File: src/rtl/turf_pkg.sv
// Shared types and constants for the turf-painting game: round states,
// paint-RAM geometry and the colour codes stored in the paint RAM.
package turf_pkg;

    typedef enum logic [2:0] {
        IDLE   = 3'd0,
        CLEAR  = 3'd1,
        PLAY   = 3'd2,
        TALLY  = 3'd3,
        RESULT = 3'd4
    } round_state_t;

    localparam logic [14:0] PAINT_MAX_ADDR = 15'b10011110_1110111;

    localparam logic [2:0] BLANK = 3'b000;
    localparam logic [2:0] P1    = 3'b001;
    localparam logic [2:0] P2    = 3'b010;
    localparam logic [2:0] P3    = 3'b100;
    localparam logic [2:0] P4    = 3'b110;

endpackage

File: src/rtl/round_controller_rise_detect.sv
// Registered rising-edge detector; the previous-value register resets to
// RESET_VAL so a level already high at reset release is not seen as an edge.
module rise_detect #(
    parameter logic RESET_VAL = 1'b1
) (
    input  logic clk,
    input  logic reset,
    input  logic din,
    output logic rise
);

    logic prev_r;

    // Previous-cycle copy of the input level
    always_ff @(posedge clk) begin
        if (reset) begin
            prev_r <= RESET_VAL;
        end else begin
            prev_r <= din;
        end
    end

    assign rise = din & ~prev_r;

endmodule

File: src/rtl/round_controller.sv
// Game-round sequencer: clears the paint RAM, runs a timed round, triggers
// the tally and holds the winner until the next start request.
module round_controller
    import turf_pkg::*;
#(
    parameter int ROUND_TICKS = 80,
    parameter int MAX_ADDR    = 20343,
    parameter int ADDR_W      = 15
) (
    input  logic              CLOCK_50,
    input  logic              reset,
    input  logic              start_req,
    input  logic              tick,
    input  logic              tally_done,
    input  logic [1:0]        winner,
    output logic              running,
    output logic              tally_start,
    output logic              clr_wren,
    output logic [ADDR_W-1:0] clr_address,
    output logic [2:0]        clr_data,
    output logic [7:0]        ticks_left,
    output logic [1:0]        winner_q,
    output logic              winner_valid
);

    localparam logic [ADDR_W-1:0] LAST_ADDR  = ADDR_W'(MAX_ADDR);
    localparam logic [ADDR_W-1:0] ADDR_ONE   = ADDR_W'(1);
    localparam logic [ADDR_W-1:0] ADDR_ZERO  = ADDR_W'(0);
    localparam logic [7:0]        TICKS_INIT = 8'(ROUND_TICKS);

    round_state_t      state_r, state_n;
    logic              start_rise_s;
    logic              running_r, running_n;
    logic              tally_start_r, tally_start_n;
    logic              clr_wren_r, clr_wren_n;
    logic [ADDR_W-1:0] clr_address_r, clr_address_n;
    logic [7:0]        ticks_left_r, ticks_left_n;
    logic [1:0]        winner_q_r, winner_q_n;
    logic              winner_valid_r, winner_valid_n;

    rise_detect #(.RESET_VAL(1'b1)) u_start_rise (
        .clk   (CLOCK_50),
        .reset (reset),
        .din   (start_req),
        .rise  (start_rise_s)
    );

    // Next-state and next-output logic; every output is registered
    always_comb begin
        state_n        = state_r;
        running_n      = running_r;
        tally_start_n  = 1'b0;
        clr_wren_n     = clr_wren_r;
        clr_address_n  = clr_address_r;
        ticks_left_n   = ticks_left_r;
        winner_q_n     = winner_q_r;
        winner_valid_n = winner_valid_r;
        case (state_r)
            IDLE: begin
                if (start_rise_s) begin
                    state_n       = CLEAR;
                    clr_wren_n    = 1'b1;
                    clr_address_n = ADDR_ZERO;
                end else begin
                    state_n = IDLE;
                end
            end
            CLEAR: begin
                if (clr_address_r >= LAST_ADDR) begin
                    state_n       = PLAY;
                    clr_wren_n    = 1'b0;
                    clr_address_n = ADDR_ZERO;
                    ticks_left_n  = TICKS_INIT;
                    running_n     = 1'b1;
                end else begin
                    clr_address_n = clr_address_r + ADDR_ONE;
                end
            end
            PLAY: begin
                if (tick) begin
                    if (ticks_left_r <= 8'd1) begin
                        state_n       = TALLY;
                        ticks_left_n  = 8'd0;
                        running_n     = 1'b0;
                        tally_start_n = 1'b1;
                    end else begin
                        ticks_left_n = ticks_left_r - 8'd1;
                    end
                end else begin
                    ticks_left_n = ticks_left_r;
                end
            end
            TALLY: begin
                // tally_start_r marks the first TALLY cycle, where a stale done is ignored
                if (!tally_start_r && tally_done) begin
                    state_n        = RESULT;
                    winner_q_n     = winner;
                    winner_valid_n = 1'b1;
                end else begin
                    state_n = TALLY;
                end
            end
            RESULT: begin
                if (start_rise_s) begin
                    state_n        = CLEAR;
                    winner_valid_n = 1'b0;
                    clr_wren_n     = 1'b1;
                    clr_address_n  = ADDR_ZERO;
                end else begin
                    state_n = RESULT;
                end
            end
            default: begin
                state_n        = IDLE;
                running_n      = 1'b0;
                clr_wren_n     = 1'b0;
                clr_address_n  = ADDR_ZERO;
                winner_valid_n = 1'b0;
            end
        endcase
    end

    // State and output registers
    always_ff @(posedge CLOCK_50) begin
        if (reset) begin
            state_r        <= IDLE;
            running_r      <= 1'b0;
            tally_start_r  <= 1'b0;
            clr_wren_r     <= 1'b0;
            clr_address_r  <= ADDR_ZERO;
            ticks_left_r   <= 8'd0;
            winner_q_r     <= 2'b00;
            winner_valid_r <= 1'b0;
        end else begin
            state_r        <= state_n;
            running_r      <= running_n;
            tally_start_r  <= tally_start_n;
            clr_wren_r     <= clr_wren_n;
            clr_address_r  <= clr_address_n;
            ticks_left_r   <= ticks_left_n;
            winner_q_r     <= winner_q_n;
            winner_valid_r <= winner_valid_n;
        end
    end

    assign running      = running_r;
    assign tally_start  = tally_start_r;
    assign clr_wren     = clr_wren_r;
    assign clr_address  = clr_address_r;
    assign clr_data     = BLANK;
    assign ticks_left   = ticks_left_r;
    assign winner_q     = winner_q_r;
    assign winner_valid = winner_valid_r;

endmodule

File: config.mk
export PLATFORM = ihp-sg13g2
export DESIGN_NAME = round_controller
export DESIGN_NICKNAME = d
export VERILOG_FILES = /design/src/rtl/turf_pkg.sv /design/src/rtl/round_controller_rise_detect.sv /design/src/rtl/round_controller.sv
export SDC_FILE = /design/constraint.sdc
export NUM_CORES = 1
export LEC_CHECK = 0
export BUFFER_PORTS_ARGS = -buffer_cell sg13g2_buf_2
export CORE_ASPECT_RATIO = 2
export CORE_MARGIN = 20
export CORE_UTILIZATION = 35
export DETAILED_ROUTE_END_ITERATION = 6
export PLACE_DENSITY_LB_ADDON = 0.25
export RECOVER_POWER = 100
export SLEW_MARGIN = 20
export SYNTH_ARGS = -nofsm -noshare
export SYNTH_HDL_FRONTEND = slang
export SYNTH_SLANG_ARGS = --single-unit
File: constraint.sdc
create_clock -name CLOCK_50 -period 3.7 [get_ports CLOCK_50]
set_input_delay 0.37 -clock CLOCK_50 [delete_from_list [all_inputs] [get_ports CLOCK_50]]
set_output_delay 0.37 -clock CLOCK_50 [all_outputs]
set_load 0.03 [all_outputs]
==> summary.md, run 1 <==
| Metric | Value |
|---|---|
| Max Root-Sink Buffers | `2` |
| Worst r2r src | `clr_address[0]$_SDFFE_PP0P_` |
| Clock latency on the worst-skew pair | `about 0.23 ns` |
| Crit path required time | `3.80 ns` |
| Fin Hold WS | `slightly above 0.3 ns` |
| Start point of the critical path | `clr_address[0]$_SDFFE_PP0P_` |
| Synth Warn # | `1` |
| Slew headroom | `between 80% and 90%` |
| Final Hold Viols | `0` |
| Syn_area_per_cell | `roughly 15 um2` |
| Htree depth | `3` |
| MaxCap Viol Count | `0` |
| Synth cell types | `29` |
| Worst setup margin | `around 2.2 ns` |
| Global routing's busiest layer | `Metal2` |
| Worst path max stage delay | `between 0.3 and 0.4 ns` |
| Die Y-Extent | `between 150 and 200 um` |
| Final Util | `a little over two fifths` |
| Gpl congestion | `0.516` |
| Largest net degree at the start of global routing | `9` |
| Mux cell area share after synthesis | `0%` |
| DIE WIDTH | `109 um` |
| Via density | `about 5.8` |
| Cts repair resizes | `0` |
| Vias | `1,761` |
| Crit. End Element | `flop` |
| DRC viols | `0` |
| Post-DP HPWL | `about 5700 um` |
| Seq/Total Area, Yosys | `48.3%` |
| Post-synthesis compound-gate area fraction | `around 16%` |
| Final nets | `about 300` |
| Clk_skew | `between 0.005 and 0.006 ns` |
| First-pass GRT wire length | `about 11,000 um` |
| Unrepaired setup endpoints after global routing | `no` |
| Synth Register Bits | `33` |
| Status | `complete, no violations` |
| Cts bufs inserted | `9` |
| WL/cell | `approximately 23 um` |
| Final Setup Violations | `0` |
| Pre-CTS setup slack | `approximately 2.2 ns` |
| Pwr per Cell Area | `179 nW/um2` |
| Reg2reg path depth | `5` |
| Fin crit share | `about two fifths` |
| Max Slew Vio Count | `0` |
| Pre-Repair DR Iteration Count | `4` |
| CP Class | `reg2reg` |
| Clock Sinks | `33` |
| Number of antenna diodes | `0` |
| TritonCTS clock tree | `done` |
| Vias in the first global route | `about 1,700` |
| Worst-margin pin slew | `between 0.3 and 0.4 ns` |
| Max Fclk | `684 MHz` |
| Hold Path Depth | `2` |
| Worst IR Drop VDD | `1370 uV` |
| Flop2flop setup slack | `2.24 ns` |
| Ratio of cells with drive above 1 in the final layout | `~4.9%` |
| CP max stage cell | `o21ai_1` |
| Largest family of logic cells by synthesized area | `simple AND/OR/NAND/NOR gates` |
| Critical Path AT | `between 1.5 and 2 ns` |
| Initial Util | `36.8%` |
| Post-Synthesis Cell Area | `between 3000 and 4000 um2` |
| Metal3 Track Usage GR | `under 10%` |
| Worst Path Max Fanout | `7` |
| FF-to-FF End | `clr_address[11]$_SDFFE_PP0P_` |
| DRT Wirelength | `roughly 7100 um` |
| Total track usage | `under 10%` |
| Number of I/O port buffers | `35` |
| # Post-CTS Setup Buffers | `0` |
| Class of the tightest hold or removal check | `reg2reg` |
| Layout overhead on the synthesized area | `19.4%` |
| DP Area | `between 3000 and 4000 um2` |
| DRT iter0 DRCs | `106` |
| Fin crit period | `around 1.5 ns` |
| Final Instance Area | `3990 um2` |
| Critical path cell sequence | `nand3_1 > a221oi_1 > a21oi_1 > o21ai_1 > nor2_1` |
| Post-Syn Instances | `about 220` |
| Critical Path End | `clr_address[11]$_SDFFE_PP0P_` |
| XOR/XNOR Fraction of Synth Area | `~2.6%` |
| Core Region | `9080 um2` |
| Startpoint Class | `flop` |
| Root Driver | `buf_4` |
| Die area | `a little under 20,000 um2` |
| Metal2 Use GR | `approximately 17%` |
| Max-fanout violation count | `0` |
| GR Layer Usage Metal4 | `0%` |
| Clk slew on worst S/H paths | `0.04 ns` |
| Simple-Gate Fraction of Synth Area | `28.8%` |
| Row count | `35` |
| IO Count | `39` |
| Pleak | `320 nW` |
| GRT Residual Overflow | `0` |
| Hold_buf cts | `0` |
| Antenna viol nets, final | `0` |
| Initial antenna violation count | `0` |
| Tapcells | `0` |
| Post-Route Setup TNS | `0 ns` |
[final cells by class]
type / instances / area [um2]
clock buffer: 9 / 131
clock inverter: 7 / 38.1
fill: 624 / 5090
inverter: 10 / 54.4
multi-input combinational: 170 / 1590
sequential: 33 / 1620
tie: 36 / 261
timing repair buffer: 41 / 307
[report_power, final]
group          internal (mW)  switching (mW)
logic                0.00984          0.0290
clock network         0.0947          0.0932
registers              0.486         0.00278
[metal layers]
metal | vias to the layer above | wire (um)
Metal3 | 65 | 2560
Metal2 | 767 | 4130
Metal1 | 929 | -
Metal4 | 0 | 448
Metal5 | - | 0
[cells by family (layout without fill, tap and decap cells)]
family | Yosys count | after routing
buffers and inverters | 19 | 67
other | 2 | 36
xor gates and xnor gates | 6 | 6
AOI/OAI and AO/OA | 55 | 55
and+or+nand+nor | 109 | 109
DFF | 33 | 33
[worst max-delay path: cells and delay by family (launching register included)]
family	cells	cell delay (ns)
AOI/OAI and AO/OA	3	0.76
DFF	1	0.24
and+or+nand+nor	2	0.32
[sequential cells by signal, summed over array words and instances (netlist names)]
register / cells
running: 1
ticks_left: 8
winner_q: 2
clr_address: 15
u_start_rise.prev_r: 1
clr_wren: 1
state_r: 3
tally_start: 1
winner_valid: 1
[stage by stage]
step                instances  power (mW)
global route              306       0.745
CTS                       306       0.723
global placement          290       0.534
floorplan                 258       0.522
detailed placement        290       0.534
finish                    306       0.716
[cell usage in the layout, fill, tap and decap left out]
cell / synthesis / layout
nor3_1: 11 / 11
nor2b_1: 2 / 2
nand2b_1: 6 / 6
inv_1: 10 / 17
or3_1: 2 / 2
nor3_2: 1 / 1
and2_1: 8 / 8
xnor2_1: 1 / 1
a21oi_1: 21 / 22
nand3b_1: 3 / 3
nand2_1: 21 / 21
nor4_1: 4 / 4
dfrbpq_1: 33 / 33
nand3_1: 12 / 12
buf_1: 8 / 36
or4_1: 1 / 1
a22oi_1: 2 / 2
buf_4: 0 / 9
o21ai_1: 24 / 24
a21o_1: 3 / 3
nand4_1: 4 / 4
xor2_1: 5 / 5
and3_1: 3 / 3
tiehi: 1 / 33
or2_1: 7 / 7
buf_2: 1 / 5
nor2_1: 24 / 24
tielo: 1 / 3
a221oi_1: 4 / 4
[cell usage after synthesis (all sizes together)]
library cell	count	area [um2]
or3	2	25.4
a221oi	4	58.1
o21ai	24	218
xor2	5	72.6
xnor2	1	14.5
or4	1	14.5
and3	3	38.1
nor2b	2	18.1
nand3b	3	38.1
nand2b	6	54.4
dfrbpq	33	1620
a22oi	2	21.7
tielo	1	7.26
tiehi	1	7.26
nor3	12	116
nor2	24	174
or2	7	63.5
buf	9	67.1
nand4	4	43.5
nand3	12	109
and2	8	72.6
nand2	21	152
nor4	4	43.5
a21o	3	38.1
inv	10	54.4
a21oi	22	205
[how the worst min path moves through the flow]
stage	from	endpoint	slack, ns
global route	winner[0]	winner_q[0]$_SDFFE_PP0P_	0.28
detailed placement	winner_q[0]$_SDFFE_PP0P_	winner_q[0]$_SDFFE_PP0P_	0.31
global placement	running$_SDFFE_PP0P_	running$_SDFFE_PP0P_	0.30
finish	ticks_left[7]$_SDFFE_PP0P_	ticks_left[7]$_SDFFE_PP0P_	0.31
CTS	winner[1]	winner_q[1]$_SDFFE_PP0P_	0.30
floorplan	state_r[2]$_SDFFE_PP0P_	state_r[1]$_SDFFE_PP0P_	0.30
Note: power is estimated with default switching activity, not from simulation.
==> run 2: changes to the inputs <==
clock period = 1.5 ns   (was 3.7 ns; I/O delays follow)
==> run 2 against run 1 <==
Effect of this change: final cell count is 3.6% higher; total power is 150% higher; global-route usage is 0.075 points higher; sequential power is 150% higher; highest routed layer is now Metal5.
==> summary.md, run 2 (same netlist as run 1, synthesis figures left out) <==
| Metric | Value |
|---|---|
| Worst path max stage delay | `around 0.26 ns` |
| Core Region | `about 9100 um2` |
| Hold_buf cts | `0` |
| Gpl congestion | `~0.52` |
| Startpoint Class | `flop` |
| Max Fclk | `roughly 750 MHz` |
| Die Y-Extent | `between 150 and 200 um` |
| Number of I/O port buffers | `35` |
| CP max stage cell | `a221oi_1` |
| Clock latency on the worst-skew pair | `about 0.23 ns` |
| Unrepaired setup endpoints after global routing | `no` |
| Htree depth | `3` |
| Cts repair resizes | `0` |
| Tot Pwr | `1.77 mW` |
| Largest net degree at the start of global routing | `9` |
| Tapcells | `0` |
| Fillers | `630` |
| Worst setup margin | `approximately 0.18 ns` |
| Ratio of cells with drive above 1 in the final layout | `5.05%` |
| Reg2reg path depth | `6` |
| Max-fanout violation count | `0` |
| Worst-margin pin slew | `about 0.33 ns` |
| Post-Route Setup TNS | `0 ns` |
| Clk pwr share | `26.2%` |
| Layout overhead on the synthesized area | `22.0%` |
| Max reg flops | `15` |
| MaxCap Viol Count | `0` |
| Antenna viol nets, final | `0` |
| Fin crit period | `1.32 ns` |
| TritonCTS clock tree | `done` |
| Initial Util | `roughly 37%` |
| Vias | `~1,800` |
| CP Class | `reg2reg` |
| Metal4 WL | `roughly 370 um` |
| Final nets | `between 300 and 400` |
| Worst IR Drop VDD | `roughly 4200 uV` |
| Initial antenna violation count | `0` |
| Clk slew on worst S/H paths | `0.04 ns` |
| Vias in the first global route | `about 1,700` |
| Crit path required time | `about 1.6 ns` |
| Pre-Repair DR Iteration Count | `4` |
| Post-DP HPWL | `about 5900 um` |
| Fin crit share | `approximately nine tenths` |
| Critical Path AT | `about 1.4 ns` |
| Row count | `35` |
| Max Root-Sink Buffers | `2` |
| GRT Residual Overflow | `0` |
| DRC viols | `0` |
| Crit. End Element | `flop` |
| DIE WIDTH | `109 um` |
| Number of antenna diodes | `0` |
| Status | `complete, no violations` |
| Fin Hold WS | `about 0.09 ns` |
| DRT Wirelength | `approximately 7300 um` |
| # Post-CTS Setup Buffers | `0` |
| WL/cell | `22.9 um` |
| Most frequent cells in the layout | `buf_1, dfrbpq_1, tiehi` |
| Switching pwr | `between 0.3 and 0.4 mW` |
| Via density | `approximately 5.5` |
| Commonest non-fill, non-tap cell in the layout | `buf_1` |
| Hold Path Depth | `3` |
| Clock Sinks | `33` |
| DRT iter0 DRCs | `119` |
| Cts bufs inserted | `9` |
| WL Metal2 | `about 4400 um` |
| Comb power frac | `5.6%` |
| Clk_skew | `roughly 0.005 ns` |
| Pwr per Cell Area | `approximately 430 nW/um2` |
| IO Count | `39` |
| Pre-CTS setup slack | `0.144 ns` |
| Die area | `19,400 um2` |
| First-pass GRT wire length | `between 10,000 and 15,000 um` |
| DR WL Metal3 | `about 2500 um` |
| Critical path cell sequence | `nand3_1 > a221oi_1 > a21oi_2 > buf_1 > nor3_1 > o21ai_1` |
| Class of the tightest hold or removal check | `in2reg` |
| Switching fraction of total power | `between 10% and 20%` |
| Slew headroom | `roughly 87%` |
| Root Driver | `buf_4` |
| Max Slew Vio Count | `0` |
| Internal power | `1.46 mW` |
| Total track usage | `roughly 5.6%` |
| Final Util | `~45%` |
| Pleak | `between 300 and 400 nW` |
| Final Hold Viols | `0` |
| Final Setup Violations | `0` |
| Worst Path Max Fanout | `7` |
| Sequential share of power | `between 60% and 70%` |
[run 2: cell types whose count changed in the layout (fill, tap and decap cells not counted)]
cell and delta:
a21oi_1 -1, a21oi_2 +1, buf_1 +11
[run 2: metrics by stage]
step,area (um2),instances
final,4080,317
after global routing,4080,317
after CTS,4130,317
after detailed placement,3960,301
after global placement,3960,301
after floorplan,3590,258
[run 2: power groups by stage]
stage	registers [mW]	clock network, mW	logic, mW
floorplan	1.23	0	0.0611
global placement	1.22	0	0.0998
detailed placement	1.22	0	0.0993
CTS	1.21	0.477	0.0995
global route	1.21	0.518	0.111
finish	1.21	0.462	0.0982
[run 2: layout make-up]
| type | count | area, um2 | area share [%] |
|---|---|---|---|
| clock buffers | 9 | 131 | 3.20 |
| clock inverters | 7 | 38.1 | 0.934 |
| inverters | 10 | 54.4 | 1.33 |
| multi-input cells | 170 | 1590 | 39.0 |
| flip-flops and latches | 33 | 1620 | 39.6 |
| tie cells | 36 | 261 | 6.41 |
| repair buffers | 52 | 386 | 9.48 |
[run 2: critical path: cells and delay by family, from the launching register on]
family          cells  cell delay (ns)
compound gates      3             0.49
buf+inv             1             0.17
simple gates        2             0.30
flops               1             0.25
[run 2: final timing paths]
kind	from	endpoint	slack [ns]
worst max-delay path	clr_address[0]$_SDFFE_PP0P_	ticks_left[3]$_SDFFE_PP0P_	0.18
worst min-delay path	winner[0]	winner_q[0]$_SDFFE_PP0P_	0.09
worst max register to register	clr_address[0]$_SDFFE_PP0P_	ticks_left[3]$_SDFFE_PP0P_	0.18
worst min register to register	running$_SDFFE_PP0P_	running$_SDFFE_PP0P_	0.31
[run 2: routing by layer]
layer	up-vias	global-route usage [%]	part of all wire (%)
Metal5	-	0	0.18
Metal1	950	-	-
Metal3	57	6.63	34
Metal2	750	17.2	60
Metal4	2	0	5.1
==> run 3: changes to the inputs <==
CTS_CLUSTER_DIAMETER = 50   (was default)
clock period = 1.1 ns   (was 1.5 ns; I/O delays follow)
==> run 3 against run 2 <==
Effect of this change: the flow now finishes with violations (setup timing); flip-flop and latch count did not move; clock skew up 0.0027 ns; largest cell class is now multi-input combinational cells; critical path type unchanged; total power grew 38%.
==> summary.md, run 3 (same netlist as run 1, synthesis figures left out) <==
| Metric | Value |
|---|---|
| Status | `finished, violations left` |
| Failing checks | `setup timing` |
| Max Root-Sink Buffers | `2` |
| Crit. End Element | `flop` |
| Die area | `~19,000 um2` |
| Max Slew Vio Count | `0` |
| Hold_buf cts | `0` |
| MaxCap Viol Count | `0` |
| Largest net degree at the start of global routing | `9` |
| Root Driver | `buf_4` |
| DIE WIDTH | `between 100 and 150 um` |
| Max-fanout violation count | `0` |
| CP Class | `reg2reg` |
| Unrepaired setup endpoints after global routing | `yes` |
| Pwr per Cell Area | `around 540 nW/um2` |
| Metal4 WL | `426 um` |
| Hold Startpoint | `reset` |
| Startpoint Class | `flop` |
| Fin crit share | `100%` |
| Critical Path AT | `between 1 and 1.5 ns` |
| Final Instance Area | `around 4500 um2` |
| Tapcells | `0` |
| Cts bufs inserted | `9` |
| Row count | `35` |
| TritonCTS clock tree | `done` |
| IO Count | `39` |
| Fin crit period | `1.10 ns` |
| Initial Util | `a little under two fifths` |
| Via density | `around 5.4` |
| Final Setup Violations | `1` |
| DR WL Metal3 | `2550 um` |
| Hold Path Depth | `2` |
| FF-to-FF End | `clr_address[9]$_SDFFE_PP0P_` |
| Post-DP HPWL | `6150 um` |
| Die Y-Extent | `roughly 180 um` |
| Worst IR Drop VDD | `5210 uV` |
| DRT Wirelength | `7550 um` |
| Initial antenna violation count | `0` |
| DP Area | `approximately 4300 um2` |
| Vias in the first global route | `~1,900` |
| Final Hold Viols | `0` |
| Total track usage | `a little under 6%` |
| WL Metal2 | `roughly 4600 um` |
| Vias | `slightly below 2,000` |
| Pre-Repair DR Iteration Count | `4` |
| Max Fclk | `~900 MHz` |
| Clk slew on worst S/H paths | `~0.040 ns` |
| Slew headroom | `92.6%` |
| Most frequent cells in the layout | `buf_1, tiehi, dfrbpq_1` |
| Gpl congestion | `~0.52` |
| Hold path endpoint | `clr_wren$_SDFFE_PP0P_` |
| Reg2reg path depth | `7` |
| Worst Path Max Fanout | `5` |
| Htree depth | `3` |
| Antenna viol nets, final | `0` |
| DRT iter0 DRCs | `around 110` |
| Clk_skew | `roughly 0.0077 ns` |
| Final nets | `approximately 360` |
| Number of antenna diodes | `0` |
| DRC viols | `0` |
| Worst setup margin | `-0.00104 ns` |
| Clock latency on the worst-skew pair | `0.23 ns` |
| Pre-CTS setup slack | `-0.0482 ns` |
| GRT Residual Overflow | `0` |
| Core Region | `around 9100 um2` |
| First-pass GRT wire length | `~12,000 um` |
| Worst-margin pin slew | `between 0.15 and 0.2 ns` |
| Post-Route Setup TNS | `-0.00104 ns` |
| WL/cell | `approximately 21 um` |
| Worst r2r src | `clr_address[1]$_SDFFE_PP0P_` |
| Clock Sinks | `33` |
| Pleak | `293 nW` |
| Max reg flops | `15` |
| Ratio of cells with drive above 1 in the final layout | `11.6%` |
| Layout overhead on the synthesized area | `34.4%` |
| Class of the tightest hold or removal check | `in2reg` |
| Number of I/O port buffers | `35` |
| Crit path required time | `between 1 and 1.5 ns` |
| Flop2flop setup slack | `-0.001 ns` |
| Commonest non-fill, non-tap cell in the layout | `buf_1` |
-- run 3: metal layers --
metal	track usage, %	part of all wire, %	vias up
Metal5	0	0	-
Metal1	-	-	1042
Metal2	18.0	61	839
Metal4	0	5.6	0
Metal3	6.94	34	69
-- run 3: timing repair --
action,CTS,global route
resized for setup,5,11
setup buffers,5,2
pin swaps,8,5
setup endpoints to repair,22,28
-- run 3: how the worst max path moves through the flow --
stage,startpoint,end,slack [ns],depth (start not counted)
2_1_floorplan,clr_address[1]$_SDFFE_PP0P_,clr_address[14]$_SDFFE_PP0P_,-0.16,5
3_3_place_gp,state_r[1]$_SDFFE_PP0P_,clr_address[1]$_SDFFE_PP0P_,-0.04,6
3_5_place_dp,state_r[1]$_SDFFE_PP0P_,clr_address[1]$_SDFFE_PP0P_,-0.05,6
4_1_cts,clr_address[2]$_SDFFE_PP0P_,ticks_left[1]$_SDFFE_PP0P_,-0.01,7
5_1_grt,clr_address[0]$_SDFFE_PP0P_,ticks_left[4]$_SDFFE_PP0P_,-0.11,7
6_report,clr_address[1]$_SDFFE_PP0P_,clr_address[9]$_SDFFE_PP0P_,-0.001,7
-- run 3: worst max-delay path, stage by stage, from the launching register on --
cell      delay, ns
dfrbpq_2       0.19
nand3_1        0.10
buf_1          0.12
nor3_2         0.17
buf_1          0.14
nand3_1        0.10
xor2_1         0.12
nor2_2         0.06
-- run 3: power breakdown --
part | internal [mW] | total [mW] | switching (mW)
sequential | 1.64 | 1.64 | 0.00520
clock | 0.318 | 0.622 | 0.303
combinational | 0.0563 | 0.166 | 0.110
total | 2.01 | 2.43 | 0.418
-- run 3: layout make-up --
| type | instances | area, um2 |
|---|---|---|
| Clock buffer | 9 | 131 |
| Clock inverter | 7 | 38.1 |
| Fill cell | 602 | 4590 |
| Inverter | 10 | 54.4 |
| Multi-Input combinational cell | 170 | 1640 |
| Sequential cell | 33 | 1620 |
| Tie cell | 36 | 261 |
| Timing Repair Buffer | 96 | 746 |
-- run 3: metrics by stage --
| stage | power (mW) | instances | hold slack, ns | utilization, % |
|---|---|---|---|---|
| 2_1_floorplan | 1.76 | 258 | 0.214 | - |
| 3_3_place_gp | 1.81 | 338 | 0.279 | 46.9 |
| 3_5_place_dp | 1.81 | 338 | 0.286 | 46.9 |
| 4_1_cts | 2.45 | 359 | 0.0427 | 49.5 |
| 5_1_grt | 2.52 | 361 | 0.0360 | 49.5 |
| 6_report | 2.43 | 361 | 0.0532 | 49.5 |
